## config.mk

```make
export PLATFORM = ihp-sg13g2
export DESIGN_NAME = spram_arbiter
export DESIGN_NICKNAME = d
export VERILOG_FILES = /design/src/rtl/spram_arbiter.sv
export SDC_FILE = /design/constraint.sdc
export NUM_CORES = 1
export LEC_CHECK = 0
export BUFFER_PORTS_ARGS = -buffer_cell sg13g2_buf_2
export CAP_MARGIN = 10
export CORE_AREA = 25 25 224 227
export DETAILED_ROUTE_END_ITERATION = 8
export DIE_AREA = 0 0 249 252
export PLACE_DENSITY = 0.78
export SETUP_SLACK_MARGIN = 0.05
export SKIP_LAST_GASP = 1
export SYNTH_ARGS = -nofsm -noshare
export SYNTH_HDL_FRONTEND = slang
export SYNTH_SLANG_ARGS = --single-unit
```

## constraint.sdc

```tcl
create_clock -name clk -period 3.35 [get_ports clk]
set_input_delay 0.5025 -clock clk [delete_from_list [all_inputs] [get_ports clk]]
set_output_delay 0.5025 -clock clk [all_outputs]
set_load 0.02 [all_outputs]
```

## src/rtl/spram_arbiter.sv

```systemverilog
// Round-robin A/B arbiter plus post-reset zero-fill sweep in front of a single-port RAM.
// Grants are combinational (ready in the same cycle); read data returns one cycle after issue; losers hold.
module spram_arbiter #(
  parameter int AW      = 16,
  parameter int DW      = 64,
  parameter bit INIT_EN = 1'b1
) (
  input  logic          clk,
  input  logic          reset,
  input  logic          a_req,
  input  logic          a_we,
  input  logic [AW-1:0] a_addr,
  input  logic [DW-1:0] a_wdata,
  output logic          a_ready,
  output logic          a_rvalid,
  output logic [DW-1:0] a_rdata,
  input  logic          b_req,
  input  logic          b_we,
  input  logic [AW-1:0] b_addr,
  input  logic [DW-1:0] b_wdata,
  output logic          b_ready,
  output logic          b_rvalid,
  output logic [DW-1:0] b_rdata,
  output logic          ram_me,
  output logic          ram_wen,
  output logic [AW-1:0] ram_addr,
  output logic [DW-1:0] ram_wdata,
  input  logic [DW-1:0] ram_rdata,
  output logic          init_done
);

  typedef enum logic {ST_INIT, ST_RUN} state_t;
  typedef enum logic {GNT_A, GNT_B} side_t;

  localparam logic [AW:0] LAST_ADDR = {1'b0, {AW{1'b1}}};
  localparam state_t      RST_STATE = INIT_EN ? ST_INIT : ST_RUN;

  state_t        state_q, state_d;
  side_t         last_q, last_d;
  logic [AW:0]   init_cnt_q, init_cnt_d;
  logic          init_done_q, init_done_d;
  logic [AW-1:0] ram_addr_q;
  logic [DW-1:0] ram_wdata_q;
  logic          rd_pend_q, rd_pend_d;
  side_t         rd_owner_q, rd_owner_d;
  logic [DW-1:0] a_rdata_q, b_rdata_q;
  logic          gnt_a, gnt_b;

  // Every combinational output is gated by reset so nothing reaches the RAM
  // or the requesters while reset is held.
  always_comb begin
    state_d     = state_q;
    last_d      = last_q;
    init_cnt_d  = init_cnt_q;
    init_done_d = init_done_q;
    gnt_a       = 1'b0;
    gnt_b       = 1'b0;
    ram_me      = 1'b0;
    ram_wen     = 1'b0;
    ram_addr    = ram_addr_q;
    ram_wdata   = ram_wdata_q;
    if (reset) begin
      case (state_q)
        ST_INIT: begin
          ram_me     = 1'b1;
          ram_wen    = 1'b1;
          ram_addr   = init_cnt_q[AW-1:0];
          ram_wdata  = '0;
          init_cnt_d = init_cnt_q + 1'b1;
          if (init_cnt_q == LAST_ADDR) begin
            state_d     = ST_RUN;
            init_done_d = 1'b1;
          end
        end
        ST_RUN: begin
          gnt_a = a_req & (~b_req | (last_q == GNT_B));
          gnt_b = b_req & (~a_req | (last_q == GNT_A));
          if (gnt_a) begin
            last_d    = GNT_A;
            ram_me    = 1'b1;
            ram_wen   = a_we;
            ram_addr  = a_addr;
            ram_wdata = a_we ? a_wdata : '0;
          end else if (gnt_b) begin
            last_d    = GNT_B;
            ram_me    = 1'b1;
            ram_wen   = b_we;
            ram_addr  = b_addr;
            ram_wdata = b_we ? b_wdata : '0;
          end
        end
        default: state_d = RST_STATE;
      endcase
    end
  end

  assign a_ready    = gnt_a;
  assign b_ready    = gnt_b;
  assign rd_pend_d  = (gnt_a & ~a_we) | (gnt_b & ~b_we);
  assign rd_owner_d = gnt_b ? GNT_B : GNT_A;

  assign a_rvalid  = rd_pend_q & (rd_owner_q == GNT_A);
  assign b_rvalid  = rd_pend_q & (rd_owner_q == GNT_B);
  assign a_rdata   = a_rvalid ? ram_rdata : a_rdata_q;
  assign b_rdata   = b_rvalid ? ram_rdata : b_rdata_q;
  assign init_done = init_done_q;

  always_ff @(posedge clk or negedge reset) begin
    if (!reset) begin
      state_q     <= RST_STATE;
      last_q      <= GNT_B;
      init_cnt_q  <= '0;
      init_done_q <= ~INIT_EN;
      ram_addr_q  <= '0;
      ram_wdata_q <= '0;
      rd_pend_q   <= 1'b0;
      rd_owner_q  <= GNT_A;
      a_rdata_q   <= '0;
      b_rdata_q   <= '0;
    end else begin
      state_q     <= state_d;
      last_q      <= last_d;
      init_cnt_q  <= init_cnt_d;
      init_done_q <= init_done_d;
      ram_addr_q  <= ram_addr;
      ram_wdata_q <= ram_wdata;
      rd_pend_q   <= rd_pend_d;
      rd_owner_q  <= rd_owner_d;
      a_rdata_q   <= a_rdata;
      b_rdata_q   <= b_rdata;
    end
  end

endmodule

```

## ihp-sg13g2_excerpts/config.mk

```make
# Some lines of ihp-sg13g2/config.mk
# The design's config.mk overrides what is set with ?=.
export DONT_USE_CELLS += \
sg13g2_lgcp_1 \
sg13g2_sighold \
sg13g2_slgcp_1 \
sg13g2_dfrbp_2
export IO_PLACER_V ?= Metal2
export IO_PLACER_H ?= Metal3
export CORE_MARGIN ?= 17.5
export PLACE_DENSITY ?= 0.65
export MIN_ROUTING_LAYER    ?= Metal2
export MAX_ROUTING_LAYER    ?= Metal5
```

## ihp-sg13g2_excerpts/tech.lef

```lef
# Some lines of ihp-sg13g2/lef/sg13g2_tech.lef
LAYER Metal2
  TYPE ROUTING ;
  DIRECTION VERTICAL ;
  PITCH 0.48 ;
  WIDTH 0.20 ;
END Metal2
LAYER Metal3
  TYPE ROUTING ;
  DIRECTION HORIZONTAL ;
  PITCH 0.42 ;
  WIDTH 0.20 ;
END Metal3
LAYER Metal4
  TYPE ROUTING ;
  DIRECTION VERTICAL ;
  PITCH 0.48 ;
  WIDTH 0.20 ;
END Metal4
LAYER Metal5
  TYPE ROUTING ;
  DIRECTION HORIZONTAL ;
  PITCH 0.42 ;
  WIDTH 0.20 ;
END Metal5
# Some lines of ihp-sg13g2/lef/sg13g2_stdcell.lef
SITE CoreSite
  CLASS CORE ;
  SIZE 0.48 BY 3.78 ;
END CoreSite
```

## ihp-sg13g2_excerpts/setRC.tcl

```tcl
# Some lines of ihp-sg13g2/setRC.tcl
# Resistance in kohm and capacitance in pF, per um of wire. Final timing uses extracted values instead.
set_layer_rc -layer Metal2 -resistance 2.53519E-03 -capacitance 1.69121E-04
set_layer_rc -layer Metal3 -resistance 1.54329E-03 -capacitance 1.82832E-04
set_layer_rc -layer Metal4 -resistance 6.31424E-04 -capacitance 1.66454E-04
set_layer_rc -layer Metal5 -resistance 6.84051E-04 -capacitance 8.57431E-05
set_wire_rc -signal -resistance 2.07259E-03 -capacitance 1.73072E-04
set_wire_rc -clock -resistance 2.48603E-03 -capacitance 1.44812E-04
```

## ihp-sg13g2_excerpts/cells.lib

```liberty
/* Excerpt of the cell library that the flow read, with its values unchanged. Cells: for some kinds
   of gate, the type with the most instances after synthesis of run 1. It also covers part of the
   worst setup path after layout of run 1. Delay tables are given for some arcs of that path, cut to
   the rows and columns near its slews and loads. Of an arc's conditions, only those that set its
   delay on the path are kept. Further tables are examples, with their first few index points only.
   Everything else is left out. */
/* ihp-sg13g2/lib/sg13g2_stdcell_typ_1p20V_25C.lib */
library (sg13g2_stdcell_typ_1p20V_25C) {
  delay_model : table_lookup;
  capacitive_load_unit (1,pf);
  leakage_power_unit : "1pW";
  time_unit : "1ns";
  voltage_unit : "1V";
  input_threshold_pct_fall : 50;
  input_threshold_pct_rise : 50;
  nom_temperature : 25;
  nom_voltage : 1.2;
  output_threshold_pct_fall : 50;
  output_threshold_pct_rise : 50;
  slew_lower_threshold_pct_fall : 20;
  slew_lower_threshold_pct_rise : 20;
  slew_upper_threshold_pct_fall : 80;
  slew_upper_threshold_pct_rise : 80;
  operating_conditions (sg13g2_stdcell_typ_1p20V_25C) {
    process : 1;
    temperature : 25;
    voltage : 1.2;
  }
  power_lut_template (POWER_7x7ds1) {
    variable_1 : input_transition_time;
    variable_2 : total_output_net_capacitance;
  }
  lu_table_template (TIMING_DELAY_7x7ds1) {
    variable_1 : input_net_transition;
    variable_2 : total_output_net_capacitance;
  }
  power_lut_template (passive_POWER_7x1ds1) {
    variable_1 : input_transition_time;
  }
  cell (sg13g2_a22oi_1) {
    area : 10.8486;
    pin (Y) {
      direction : "output";
      function : "!((A1*A2)+(B1*B2))";
      max_capacitance : 0.3;
      timing () {
        related_pin : "B1";
        timing_sense : negative_unate;
        timing_type : combinational;
        when : "(A1 * !A2)";
        cell_fall (TIMING_DELAY_7x7ds1) {
          index_1 ("0.0186, 0.0966, 0.174, 0.3294");
          index_2 ("0.001, 0.0234, 0.039");
          values ( \
            "0.0392895, 0.132523, 0.196442", \
            "0.0650739, 0.169775, 0.234439", \
            "0.0807496, 0.201356, 0.269038", \
            "0.101953, 0.253105, 0.329126" \
          );
        }
      }
    }
    pin (A1) {
      direction : "input";
      capacitance : 0.00310361;
    }
    pin (A2) {
      direction : "input";
      capacitance : 0.00309569;
    }
    pin (B1) {
      direction : "input";
      capacitance : 0.00303787;
    }
    pin (B2) {
      direction : "input";
      capacitance : 0.00301539;
    }
  }
  cell (sg13g2_and3_1) {
    area : 12.7008;
    pin (X) {
      direction : "output";
      function : "(A*B*C)";
      max_capacitance : 0.3;
      timing () {
        related_pin : "C";
        timing_sense : positive_unate;
        timing_type : combinational;
        cell_rise (TIMING_DELAY_7x7ds1) {
          index_1 ("0.0186, 0.0966");
          index_2 ("0.039, 0.0648");
          values ( \
            "0.22243, 0.294124", \
            "0.252019, 0.323793" \
          );
        }
      }
    }
    pin (A) {
      direction : "input";
      capacitance : 0.00253572;
    }
    pin (B) {
      direction : "input";
      capacitance : 0.00251441;
    }
    pin (C) {
      direction : "input";
      capacitance : 0.00252248;
    }
  }
  cell (sg13g2_buf_1) {
    area : 7.2576;
    pin (X) {
      direction : "output";
      function : "A";
      max_capacitance : 0.3;
      timing () {
        related_pin : "A";
        timing_sense : positive_unate;
        timing_type : combinational;
        cell_rise (TIMING_DELAY_7x7ds1) {
          index_1 ("0.0186, 0.0966, 0.174, 0.3294");
          index_2 ("0.001, 0.0234, 0.039, 0.0648");
          values ( \
            "0.0497009, 0.115315, 0.158891, 0.230819", \
            "0.0829743, 0.149228, 0.192875, 0.26469", \
            "0.103788, 0.170779, 0.214343, 0.286279", \
            "0.132908, 0.202704, 0.246186, 0.317797" \
          );
        }
      }
    }
    pin (A) {
      direction : "input";
      capacitance : 0.00226339;
    }
  }
  cell (sg13g2_buf_2) {
    area : 9.072;
    pin (X) {
      direction : "output";
      function : "A";
      max_capacitance : 0.6;
      timing () {
        related_pin : "A";
        timing_sense : positive_unate;
        timing_type : combinational;
        cell_rise (TIMING_DELAY_7x7ds1) {
          index_1 ("0.0966, 0.174");
          index_2 ("0.001, 0.0468, 0.078");
          values ( \
            "0.0935084, 0.164723, 0.20844", \
            "0.117733, 0.190429, 0.234213" \
          );
        }
        cell_fall (TIMING_DELAY_7x7ds1) {
          index_1 ("0.0186, 0.0966");
          index_2 ("0.001, 0.0468, 0.078");
          values ( \
            "0.0610477, 0.122568, 0.157706", \
            "0.0973287, 0.160149, 0.195372" \
          );
        }
      }
    }
    pin (A) {
      direction : "input";
      capacitance : 0.00261926;
    }
  }
  cell (sg13g2_dfrbpq_1) {
    area : 48.9888;
    cell_leakage_power : 510.516;
    pin (Q) {
      direction : "output";
      function : "IQ";
      max_capacitance : 0.3;
    }
    pin (CLK) {
      direction : "input";
      capacitance : 0.00276968;
      internal_power () {
        rise_power (passive_POWER_7x1ds1) {
          index_1 ("0.0186, 0.0966, 0.174");
          values ( \
            "0.0110468, 0.0106605, 0.0106869" \
          );
        }
      }
    }
    pin (D) {
      direction : "input";
      capacitance : 0.00141962;
    }
    pin (RESET_B) {
      direction : "input";
      capacitance : 0.00508666;
    }
    ff (IQ,IQN) {
      clear : "RESET_B'";
      clocked_on : "CLK";
      next_state : "D";
    }
  }
  cell (sg13g2_mux2_1) {
    area : 18.144;
    cell_leakage_power : 246.339;
    pin (X) {
      direction : "output";
      function : "(!S*A0)+(S*A1)";
      max_capacitance : 0.3;
      internal_power () {
        related_pin : "S";
        rise_power (POWER_7x7ds1) {
          index_1 ("0.0186, 0.0966, 0.174");
          index_2 ("0.001, 0.0234, 0.039");
          values ( \
            "0.00907677, 0.00945737, 0.00948487", \
            "0.00898543, 0.00934673, 0.00940513", \
            "0.00895423, 0.00924473, 0.00930633" \
          );
        }
      }
    }
    pin (A0) {
      direction : "input";
      capacitance : 0.00278055;
    }
    pin (A1) {
      direction : "input";
      capacitance : 0.00288461;
    }
    pin (S) {
      direction : "input";
      capacitance : 0.00505031;
    }
  }
  cell (sg13g2_nand2b_1) {
    area : 9.072;
    pin (Y) {
      direction : "output";
      function : "!(!A_N*B)";
      max_capacitance : 0.3;
      timing () {
        related_pin : "B";
        timing_sense : negative_unate;
        timing_type : combinational;
        cell_rise (TIMING_DELAY_7x7ds1) {
          index_1 ("0.0186, 0.0966, 0.174");
          index_2 ("0.001, 0.0234, 0.039");
          values ( \
            "0.0261567, 0.0904872, 0.133911", \
            "0.0523392, 0.133828, 0.178331", \
            "0.0661732, 0.168479, 0.217948" \
          );
        }
      }
    }
    pin (A_N) {
      direction : "input";
      capacitance : 0.00224218;
    }
    pin (B) {
      direction : "input";
      capacitance : 0.00302537;
    }
  }
  cell (sg13g2_o21ai_1) {
    area : 9.072;
    cell_leakage_power : 126.64;
    pin (Y) {
      direction : "output";
      function : "!((A1+A2)*B1)";
      max_capacitance : 0.3;
      timing () {
        related_pin : "A2";
        timing_sense : negative_unate;
        timing_type : combinational;
        cell_rise (TIMING_DELAY_7x7ds1) {
          index_1 ("0.0186, 0.0966, 0.174");
          index_2 ("0.001, 0.0234");
          values ( \
            "0.0584838, 0.216364", \
            "0.0878974, 0.251992", \
            "0.108542, 0.286795" \
          );
        }
      }
    }
    pin (A1) {
      direction : "input";
      capacitance : 0.00337155;
    }
    pin (A2) {
      direction : "input";
      capacitance : 0.0033406;
    }
    pin (B1) {
      direction : "input";
      capacitance : 0.00320963;
    }
  }
}
```

# Cells and area after synthesis of run 1, for the excerpt's cell types
# synth_cell_usage
cell	n	area_um2
dfrbpq_1	230	11267.4
mux2_1	128	2322.4
o21ai_1	97	880.0
a22oi_1	65	705.2
buf_1	50	362.9
buf_2	7	63.5
nand2b_1	3	27.2
and3_1	2	25.4
other types (18)	217	1836.2
total	799	17490.2

# Slew, load and delay along the final worst setup path of run 1
# Loads are pin plus wire capacitance. Wire resistance can move a delay away from a plain table lookup.
# layout_path_start
kind	input -> output
port_arrival_ns	0.5025
# layout_arcs
cell	arc	edge_in_out	wire_delay_in_ns	input_slew_ns	fanout	load_pF	arc_delay_ns	t_out_ns
buf_2	A to X	fall to fall	0.0001	0.0001	4	0.0171	0.0738	0.5764
nand2b_1	B to Y	fall to rise	0.0002	0.0375	2	0.0092	0.0575	0.6341
and3_1	C to X	rise to rise	0.0001	0.0526	6	0.0516	0.2695	0.9036
buf_1	A to X	rise to rise	0.0016	0.2168	6	0.0254	0.1850	1.0902
buf_1	A to X	rise to rise	0.0001	0.1106	5	0.0191	0.1403	1.2306
buf_1	A to X	rise to rise	0.0002	0.0863	8	0.0351	0.1772	1.4080
a22oi_1	B1 to Y	rise to fall	0.0004	0.1488	1	0.0056	0.0994	1.5077
o21ai_1	A2 to Y	fall to rise	0.0001	0.0714	2	0.0096	0.1402	1.6480
buf_2	A to X	rise to rise	0.0001	0.1320	1	0.0231	0.1391	1.7872
# layout_capture
arrival_ns	1.7875
t_required_ns	2.8475
path_slack_ns	1.0600

==> summary.md, run 1 <==
| Metric | Value |
|---|---|
| Status | `completed` |
| Critical path startpoint | `a_req` |
| XOR/XNOR Fraction of Synth Area | `under 10%` |
| Vias in the first global route | `roughly 8700` |
| Max-fanout violation count | `0` |
| Port Buf Inserts | `444` |
| Finished Layout Cells | `between 1000 and 1500` |
| Clock Pin Slew Worst Setup and Hold Paths | `about 0.020 ns` |
| Largest area contributor in the netlist | `dfrbpq_1` |
| CTS max path bufs | `3` |
| CTS H-tree depth | `3` |
| Via density | `just over 6` |
| Worst R2R Setup Slack | `1.86 ns` |
| CP Class | `in -> out` |
| Peak supply drop | `5.84 mV` |
| Busiest layer in global routing | `Metal2` |
| CTS Sinks | `230` |
| # DRC | `0` |
| Maximum fanout along the worst path | `8` |
| Sequential area share after synthesis | `between 60% and 70%` |
| DP Wirelength | `roughly 40000 µm` |
| Unrepaired setup endpoints after global routing | `false` |
| Die X | `249 µm` |
| Number of synthesized register bits | `230` |
| Final Hold Viols | `0` |
| Hold buffers post-CTS | `0` |
| Design Power | `about 6700 µW` |
| Worst R2R Start | `rd_owner_q$_DFF_PN0_` |
| FMAX | `0.437 GHz` |
| Largest net degree at the start of global routing | `9` |
| Metal3 Usage GRT | `between 10% and 20%` |
| GR Util Metal2 | `about a quarter` |
| Final worst path period share | `roughly two thirds` |
| Post-synthesis simple-gate area fraction | `between 6 and 7%` |
| Die Y | `approximately 250 µm` |
| FP Rows | `between 50 and 60` |
| Grt total ovfl | `0` |
| Post-Syn Area per Cell | `around 22 µm²` |
| Metal4 Track Usage GR | `0%` |
| Core box area | `39700 µm²` |
| Worst skew pair latency | `between 0.2 and 0.3 ns` |
| Final Cell Area | `around 24000 µm²` |
| Syn. warnings | `1` |
| Mapped Cells | `between 700 and 800` |
| Tmin final | `roughly 2.3 ns` |
| Setup bufs post-CTS | `0` |
| Setup TNS | `0 ns` |
| CTS Root Buffer Type | `buf_8` |
| Min-delay src | `ram_wdata_q[5]$_DFF_PN0_` |
| Critical Path RT | `~2.9 ns` |
| LEAKAGE | `1.19 µW` |
| Iteration-0 DRC count of the detailed router | `450` |
| Yosys top cell area share | `between 60% and 70%` |
| Starting Density | `between 40% and 50%` |
| CTS tree | `built` |
| Max-slew violations | `0` |
| Compound-Gate Fraction of Synth Area | `~11%` |
| Net Sw Power | `between 1000 and 1500 µW` |
| DR pass1 iterations | `5` |
| Avg WL per Cell | `between 30 and 40 µm` |
| Die outline area | `approximately 63000 µm²` |
| Routed wire length | `between 40000 and 50000 µm` |
| CTS Buf Count | `38` |
| Initial antenna violation count | `0` |
| Sw frac | `16.3%` |
| Post-Syn Area | `roughly 17000 µm²` |
| Arrival @ worst endpoint | `roughly 1.8 ns` |
| Top post-synthesis cells by area | `dfrbpq_1 64%, mux2_1 13%, o21ai_1 5.0%` |
| Total Nets Final | `about 1600` |
| Unique masters post-synth | `26` |
| Max_slew headroom | `just under 90%` |
| Clock power frac | `a little over a third` |
| Worst Skew | `~0.009 ns` |
| Largest family of logic cells by synthesized area | `multiplexers` |
| Mux contribution to synthesized area | `between 10% and 20%` |
| Worst-margin pin slew | `about 0.28 ns` |
| Post-DP Area | `around 22000 µm²` |
| Hold Crit Class | `reg -> reg` |
| GPL Wtd Cong | `just over 0.6` |
| Syn nets | `a little over 1000` |
| Final ANT Viol Nets | `0` |
| Pwr per Cell Area | `roughly 280 nW/µm²` |
| Tapcells | `0` |
| Internal power | `5590 µW` |
| Global-route wire length before repair | `a little over 70000 µm` |
| Total track usage | `under 10%` |
| IO Count | `around 450` |
| Cells after DPL | `~1300` |
| Area growth syn-to-layout | `34.7%` |
| Startpoint Class | `input pin` |
| ANT cells | `0` |
| Max-cap violation count | `0` |
| Vias | `approximately 8200` |
| Post-CTS sizing | `0` |
| Setup Viol. Count Final | `0` |
| Logic pwr share | `6.2%` |
| Critical Path End Type | `primary output` |
| Seq pwr share | `between 50 and 60%` |
| Fraction of layout cells with a size suffix above 1 | `36.6%` |
## registers in the layout (all words and copies together), names as in the netlist
register and count:
a_rdata_q 64, b_rdata_q 64, init_cnt_q 17, init_done 1
last_q 1, ram_addr_q 16, ram_wdata_q 64, rd_owner_q 1
rd_pend_q 1, state_q 1
## synthesized netlist by cell type (all sizes together)
cell type and count:
a22oi 65, nand3 4, and3 2, buf 58, inv 35, or2 1
nand2b 3, nor2b 1, nand2 73, a21oi 32, and2 1, nor2 21
dfrbpq 230, nor3 16, xnor2 17, mux2 128, nor4 2, o21ai 97
or3 1, nand4 8, a21o 4
## logic make-up after synthesis
logic type      after synthesis
simple gates                133
flops                       230
xor+xnor                     17
compound gates              198
mux                         128
buf+inv                      93
## worst max-delay path, stage by stage
cell	delay, ns
buf_2	0.07
nand2b_1	0.06
and3_1	0.27
buf_1	0.19
buf_1	0.14
buf_1	0.18
a22oi_1	0.10
o21ai_1	0.14
buf_2	0.14
## layer usage
| layer | vias up | wire (µm) |
|---|---|---|
| Metal5 | - | 0 |
| Metal1 | 4066 | - |
| Metal3 | 167 | 22200 |
| Metal4 | 0 | 1070 |
| Metal2 | 3933 | 26100 |
## through the flow
step | utilization (%) | hold WS [ns] | setup WS, ns
floorplan | - | 0.260 | 1.55
global placement | 55.1 | 0.269 | 1.03
detailed placement | 55.1 | 0.280 | 1.00
CTS | 59.3 | 0.287 | 1.00
global route | 59.3 | 0.302 | 0.870
finish | 59.3 | 0.286 | 1.06
## final timing paths
path                            cells after the start                       end
worst max-delay path                                9             ram_wdata[55]
worst min-delay path                                2  ram_wdata_q[5]$_DFF_PN0_
worst max register to register                      5   b_rdata_q[52]$_DFF_PN0_
worst min register to register                      2  ram_wdata_q[5]$_DFF_PN0_
max in group asynchronous                           7   a_rdata_q[58]$_DFF_PN0_
min in group asynchronous                           1       state_q$_DFFE_PN0P_
## cell type report
class                      instances  area (µm²)
clock buffer                      41        1660
clock inverter                     1        7.26
fill                            1988       16200
inverter                          35         191
multi-input combinational        476        5580
sequential                       230       11300
timing repair buffer             556        4840
## power by group through the flow
stage | Sequential, µW | Combinational (µW) | Clock, µW
after floorplan | 3890 | 192 | 0
after global placement | 3900 | 407 | 0
after detailed placement | 3900 | 416 | 0
after CTS | 3880 | 419 | 2410
after global routing | 3880 | 456 | 2510
final | 3880 | 417 | 2390
## cells in the final DEF, fill, tap and decap left out
cell	count
nor4_1	1
inv_1	35
a22oi_1	65
mux2_1	128
nand2b_1	3
nand3_1	4
nor2_2	1
buf_16	32
nand4_1	8
or3_1	1
buf_2	445
inv_2	1
o21ai_1	97
nand2_1	73
and2_1	1
or2_1	1
dfrbpq_1	230
a21o_1	4
nor2_1	20
a21oi_1	32
buf_1	111
nor2b_1	1
xnor2_1	17
and3_1	2
nor4_2	1
nor3_2	1
buf_8	9
nor3_1	15
No activity file was read; power rests on OpenSTA's default activity.
==> run 2: changes to the inputs <==
Clock period 3.35 ns to 2.3 ns, I/O delays scaled along.
==> run 2 against run 1 <==
  * Clock power up 45%
  * Core utilization grew 0.40 points
  * Via count decreased by 1.0%
  * Critical endpoint is now ram_wdata[28]
  * Highest routed layer is now Metal5
==> summary.md, run 2 (same netlist as run 1, synthesis figures left out) <==
| Metric | Value |
|---|---|
| Total track usage | `9.86% (was 9.99%)` |
| DR pass1 iterations | `4 (was 5)` |
| Clock Pin Slew Worst Setup and Hold Paths | `0.02 ns (about the same)` |
| Startpoint Class | `flop (was input pin)` |
| Routed wire length | `48800 µm (was 49400 µm)` |
| Critical Path RT | `1.96 ns (was 2.85 ns)` |
| Setup TNS | `0 ns (unchanged)` |
| Unrepaired setup endpoints after global routing | `false (unchanged)` |
| Final ANT Viol Nets | `0 (unchanged)` |
| Worst R2R Setup Slack | `0.79 ns (was 1.86 ns)` |
| FP Rows | `53 (unchanged)` |
| Worst skew pair latency | `0.28 ns (was 0.29 ns)` |
| Multi-input gate area | `5590 µm² (was 5580 µm²)` |
| Arrival @ worst endpoint | `1.66 ns (was 1.79 ns)` |
| Worst setup path end | `ram_wdata[28] (was ram_wdata[55])` |
| Status | `completed (unchanged)` |
| Vias in the first global route | `8590 (was 8680)` |
| CTS Buf Count | `38 (unchanged)` |
| ANT cells | `0 (unchanged)` |
| Final worst path period share | `between 80 and 90%` |
| Max-cap violation count | `0 (unchanged)` |
| Grt total ovfl | `0 (unchanged)` |
| Reg2reg end | `init_cnt_q[15]$_DFFE_PN0P_ (was b_rdata_q[52]$_DFF_PN0_)` |
| Vias | `8084 (was 8166)` |
| R2R cell count | `6 (was 5)` |
| GPL Wtd Cong | `0.615 (was 0.619)` |
| CTS max path bufs | `3 (unchanged)` |
| Largest net degree at the start of global routing | `9 (unchanged)` |
| Fraction of layout cells with a size suffix above 1 | `37.4% (was 36.6%)` |
| Most frequent cells in the layout | `454 x buf_2, 230 x dfrbpq_1, 128 x mux2_1, 109 x buf_1, 97 x o21ai_1 (was 445 x buf_2, 230 x dfrbpq_1, 128 x mux2_1, 111 x buf_1, 97 x o21ai_1)` |
| Max-fanout violation count | `0 (unchanged)` |
| Max-slew violations | `0 (unchanged)` |
| Global-route wire length before repair | `69600 µm (was 70500 µm)` |
| Pwr per Cell Area | `410 nW/µm² (was 284 nW/µm²)` |
| Register area | `11300 µm² (unchanged)` |
| Setup bufs post-CTS | `0 (unchanged)` |
| Worst-margin pin slew | `0.292 ns (was 0.284 ns)` |
| Peak supply drop | `6.07 mV (was 5.84 mV)` |
| CTS Root Buffer Type | `buf_8 (unchanged)` |
| Tmin final | `between 2 and 2.5 ns` |
| CTS Sinks | `230 (unchanged)` |
| Hold Crit Class | `in -> reg (was reg -> reg)` |
| Area growth syn-to-layout | `35.6% (was 34.7%)` |
| Top flop regs | `a_rdata_q x64, b_rdata_q x64, ram_wdata_q x64 (unchanged)` |
| Finished Core Util | `59.7% (was 59.3%)` |
| Die Y | `252 µm (unchanged)` |
| Via density | `5.99 (was 6.10)` |
| Port Buf Inserts | `444 (unchanged)` |
| CP Class | `reg -> out (was in -> out)` |
| Fillcell total | `1948 (was 1988)` |
| Starting Density | `44.0% (unchanged)` |
| Commonest non-fill, non-tap cell in the layout | `buf_2 (unchanged)` |
| Die X | `249 µm (unchanged)` |
| Avg WL per Cell | `36.2 µm (was 36.9 µm)` |
| Initial antenna violation count | `0 (unchanged)` |
| Die outline area | `62700 µm² (unchanged)` |
| FMAX | `0.499 GHz` |
| Final Hold Viols | `0 (unchanged)` |
| Total Nets Final | `1578 (was 1567)` |
| Setup Viol. Count Final | `0 (unchanged)` |
| Critical Path End Type | `primary output (unchanged)` |
| Core box area | `39700 µm² (unchanged)` |
| Critical path startpoint | `state_q$_DFFE_PN0P_ (was a_req)` |
| CTS H-tree depth | `3 (unchanged)` |
| Worst Skew | `0.00758 ns (was 0.00925 ns)` |
| Tapcells | `0 (unchanged)` |
| CTS tree | `built (unchanged)` |
| Max_slew headroom | `88.3% (was 88.7%)` |
| Hold buffers post-CTS | `0 (unchanged)` |
| LEAKAGE | `1.19 µW (about the same)` |
| DP Wirelength | `40400 µm (was 41100 µm)` |
| Maximum fanout along the worst path | `8 (unchanged)` |
| IO Count | `445 (unchanged)` |
| Iteration-0 DRC count of the detailed router | `459 (was 450)` |
| Worst R2R Start | `state_q$_DFFE_PN0P_ (was rd_owner_q$_DFF_PN0_)` |
| # DRC | `0 (unchanged)` |
[run 2: area by class of cell]
type                       count  share of cell area, %
timing repair buffer         567                   21.1
multi-input combinational    476                   23.6
inverter                      35                  0.803
clock inverter                 1                 0.0306
clock buffer                  41                   7.02
sequential                   230                   47.5
[run 2: worst max-delay path, cell delays in order, from the launching register on]
cell,delay [ns]
dfrbpq_1,0.31
buf_1,0.20
a21o_2,0.21
buf_2,0.15
buf_1,0.20
nand2_1,0.10
o21ai_1,0.06
buf_2,0.13
[run 2: metal layers]
metal | wire length (µm) | up-vias | GRT usage [%]
Metal3 | 21900 | 128 | 15.9
Metal2 | 26200 | 3862 | 24.3
Metal5 | 9 | - | 0
Metal1 | - | 4092 | -
Metal4 | 789 | 2 | 0
[run 2: through the flow]
step / power (µW) / instance area (µm²) / setup WS [ns] / std cells / hold WS (ns)
after floorplan: 5950 / 17500 / 0.817 / 799 / 0.260
after global placement: 6280 / 22000 / 0.423 / 1308 / 0.270
after detailed placement: 6300 / 22000 / 0.374 / 1308 / 0.282
after CTS: 9760 / 23700 / 0.123 / 1350 / 0.247
after global routing: 9970 / 23700 / 0.0778 / 1350 / 0.245
final: 9730 / 23700 / 0.294 / 1350 / 0.256
[run 2: power breakdown]
| group | internal (µW) | switching (µW) | total [µW] |
|---|---|---|---|
| Combinational | 270 | 344 | 614 |
| Sequential | 5580 | 70.1 | 5650 |
| Clock | 2310 | 1160 | 3470 |
[run 2: worst min-delay path by stage]
stage | startpoint | to | slack [ns] | cells after the start
after global routing | ram_rdata[44] | b_rdata_q[44]$_DFF_PN0_ | 0.24 | 2
after floorplan | init_cnt_q[16]$_DFFE_PN0P_ | init_cnt_q[16]$_DFFE_PN0P_ | 0.26 | 1
final | b_we | rd_pend_q$_DFF_PN0_ | 0.26 | 2
after CTS | ram_rdata[44] | b_rdata_q[44]$_DFF_PN0_ | 0.25 | 2
after detailed placement | init_done$_DFFE_PN0P_ | init_done$_DFFE_PN0P_ | 0.28 | 1
after global placement | init_cnt_q[16]$_DFFE_PN0P_ | init_cnt_q[16]$_DFFE_PN0P_ | 0.27 | 1
[run 2: what timing repair did]
action | CTS | global route
hold endpoints to repair | 0 | 0
resized for setup | 0 | 2
setup endpoints to repair | 0 | 16
==> run 3: changes to the inputs <==
Settings changed: REMOVE_ABC_BUFFERS set to 1.
==> run 3 against run 2 <==
  * Clock-buffer cell count unchanged
  * Critical path type unchanged
  * Core utilization down 0.14 points
  * Global-route usage about the same
  * Largest cell class unchanged
  * Final cell count down 0.44%
  * Hold slack better by 0.016 ns
  * Routed wire length up 1.0%
  * Critical path depth unchanged
==> summary.md, run 3 (same netlist as run 1, synthesis figures left out) <==
| Metric | Value |
|---|---|
| Status | `completed (unchanged)` |
| Top flop regs | `a_rdata_q x64, b_rdata_q x64, ram_wdata_q x64 (unchanged)` |
| Final worst path period share | `88.0% (was 87.2%)` |
| Crit path cell chain | `nand2b_1 -> and3_1 -> buf_2 -> buf_1 -> a22oi_1 -> o21ai_1 -> buf_2 (was buf_1 -> a21o_2 -> buf_2 -> buf_1 -> nand2_1 -> o21ai_1 -> buf_2)` |
| Avg WL per Cell | `36.7 µm (was 36.2 µm)` |
| Internal power | `8150 µW (about the same)` |
| Worst R2R Start | `last_q$_DFFE_PN1P_ (was state_q$_DFFE_PN0P_)` |
| CP Class | `reg -> out (unchanged)` |
| Fillcell total | `1962 (was 1948)` |
| Worst Skew | `0.00669 ns (was 0.00758 ns)` |
| LEAKAGE | `1.19 µW (about the same)` |
| Initial antenna violation count | `0 (unchanged)` |
| Starting Density | `44.0% (unchanged)` |
| Die outline area | `62700 µm² (unchanged)` |
| Top cell by count, worst path | `buf_2` |
| Buf/Inv on CP | `3 (was 4)` |
| Core box area | `39700 µm² (unchanged)` |
| Maximum fanout along the worst path | `8 (unchanged)` |
| Seq pwr share | `58.0% (about the same)` |
| CTS Buf Count | `38 (unchanged)` |
| Worst skew pair latency | `0.29 ns (was 0.28 ns)` |
| R2R cell count | `6 (unchanged)` |
| Routed wire length | `49300 µm (was 48800 µm)` |
| # DRC | `0 (unchanged)` |
| Peak supply drop | `8.98 mV (was 6.07 mV)` |
| Largest net degree at the start of global routing | `9 (unchanged)` |
| Finished Layout Cells | `1344 (was 1350)` |
| Tapcells | `0 (unchanged)` |
| Port Buf Inserts | `444 (unchanged)` |
| Hold EP | `b_rdata_q[34]$_DFF_PN0_ (was rd_pend_q$_DFF_PN0_)` |
| IO Count | `445 (unchanged)` |
| DR pass1 iterations | `5 (was 4)` |
| Iteration-0 DRC count of the detailed router | `464 (was 459)` |
| WHS Path Cells | `2 (unchanged)` |
| Post-CTS sizing | `0 (unchanged)` |
| Finished Core Util | `59.6% (was 59.7%)` |
| Worst R2R Setup Slack | `0.90 ns (was 0.79 ns)` |
| Critical Path RT | `1.96 ns (about the same)` |
| Slowest cell on the critical path | `and3_1 (was dfrbpq_1)` |
| FP Rows | `53 (unchanged)` |
| Worst-margin pin slew | `0.327 ns (was 0.292 ns)` |
| Setup Viol. Count Final | `0 (unchanged)` |
| Max-cap violation count | `0 (unchanged)` |
| Setup TNS | `0 ns (unchanged)` |
| Max_slew headroom | `87.0% (was 88.3%)` |
| Setup bufs post-CTS | `0 (unchanged)` |
| Max-slew violations | `0 (unchanged)` |
| Min-delay src | `ram_rdata[34] (was b_we)` |
| Max-fanout violation count | `0 (unchanged)` |
| Crit path max-delay family | `buffers and inverters (unchanged)` |
| Final Hold Viols | `0 (unchanged)` |
| Sw frac | `16.4% (was 16.2%)` |
| Critical Path Stages | `7 (unchanged)` |
| FMAX | `0.494 GHz (was 0.499 GHz)` |
| Total Nets Final | `1572 (was 1578)` |
| Tmin final | `2.02 ns (was 2.01 ns)` |
| Hold Crit Class | `in -> reg (unchanged)` |
| Logic pwr share | `6.4% (was 6.3%)` |
| Clock Pin Slew Worst Setup and Hold Paths | `0.03 ns (was 0.02 ns)` |
| Cells after DPL | `1302 (was 1308)` |
| Fraction of layout cells with a size suffix above 1 | `37.4% (about the same)` |
| Pwr per Cell Area | `412 nW/µm² (was 410 nW/µm²)` |
| CTS H-tree depth | `3 (unchanged)` |
| CTS max path bufs | `3 (unchanged)` |
| Reg2reg end | `ram_wdata_q[11]$_DFF_PN0_ (was init_cnt_q[15]$_DFFE_PN0P_)` |
| Net Sw Power | `1590 µW (was 1570 µW)` |
| DP Wirelength | `40800 µm (was 40400 µm)` |
| GPL Wtd Cong | `0.634 (was 0.615)` |
| CTS Sinks | `230 (unchanged)` |
| Critical Path Max Stage Delay | `0.30 ns (was 0.31 ns)` |
| Clock power frac | `35.7% (was 35.6%)` |
| Commonest non-fill, non-tap cell in the layout | `buf_2 (unchanged)` |
| Total track usage | `9.90% (was 9.86%)` |
| Die X | `249 µm (unchanged)` |
| CTS tree | `built (unchanged)` |
| Startpoint Class | `flop (unchanged)` |
| Most frequent cells in the layout | `452 x buf_2, 230 x dfrbpq_1, 128 x mux2_1, 104 x buf_1, 97 x o21ai_1 (was 454 x buf_2, 230 x dfrbpq_1, 128 x mux2_1, 109 x buf_1, 97 x o21ai_1)` |
| ANT cells | `0 (unchanged)` |
| Vias in the first global route | `8744 (was 8590)` |
| Via density | `6.10 (was 5.99)` |
| Hold buffers post-CTS | `0 (unchanged)` |
| Final ANT Viol Nets | `0 (unchanged)` |
| Global-route wire length before repair | `70000 µm (was 69600 µm)` |
| CTS Root Buffer Type | `buf_8 (unchanged)` |
| Grt total ovfl | `0 (unchanged)` |
| Die Y | `252 µm (unchanged)` |
| Vias | `8196 (was 8084)` |
| Unrepaired setup endpoints after global routing | `false (unchanged)` |
| Critical Path End Type | `primary output (unchanged)` |
| Arrival @ worst endpoint | `1.68 ns (was 1.66 ns)` |
| Area growth syn-to-layout | `35.3% (was 35.6%)` |
-- run 3: cell type report --
| cell class | instances | area (µm²) | area share [%] |
|---|---|---|---|
| Clock buffer | 41 | 1660 | 7.03 |
| Sequential cell | 230 | 11300 | 47.6 |
| Timing Repair Buffer | 561 | 4950 | 20.9 |
| Clock inverter | 1 | 7.26 | 0.0307 |
| Multi-Input combinational cell | 476 | 5580 | 23.6 |
| Inverter | 35 | 191 | 0.805 |
-- run 3: how the worst max path moves through the flow --
stage / from / to / slack [ns]
after floorplan: state_q$_DFFE_PN0P_ / ram_wdata[0] / -0.14
after global placement: b_req / ram_wdata[5] / 0.46
after detailed placement: reset / ram_wdata[5] / 0.40
after CTS: last_q$_DFFE_PN1P_ / ram_wdata[11] / 0.28
after global routing: last_q$_DFFE_PN1P_ / ram_wdata[5] / 0.16
final: last_q$_DFFE_PN1P_ / ram_wdata[11] / 0.28
-- run 3: routing by layer --
metal / share of wire (%) / up-vias / routed length (µm) / track usage [%]
Metal1: - / 4090 / - / -
Metal4: 2.1 / 4 / 1060 / 0
Metal5: 0.077 / - / 38 / 0
Metal2: 49 / 3933 / 24200 / 22.5
Metal3: 49 / 169 / 24000 / 17.5
-- run 3: per-stage QoR --
stage          setup WS, ns  power, µW  cell area [µm²]  hold WS (ns)
5_1_grt               0.156       9970            23700         0.251
2_1_floorplan        -0.136       5920            17000         0.260
3_5_place_dp          0.400       6310            22000         0.282
4_1_cts               0.278       9760            23700         0.250
6_report              0.277       9740            23700         0.272
3_3_place_gp          0.465       6280            22000         0.278
-- run 3: power groups by stage --
stage               Combinational, µW  Sequential [µW]  Clock (µW)
global route                      672             5660        3640
global placement                  600             5690           0
detailed placement                614             5690           0
floorplan                         248             5670           0
finish                            619             5650        3480
CTS                               620             5650        3490
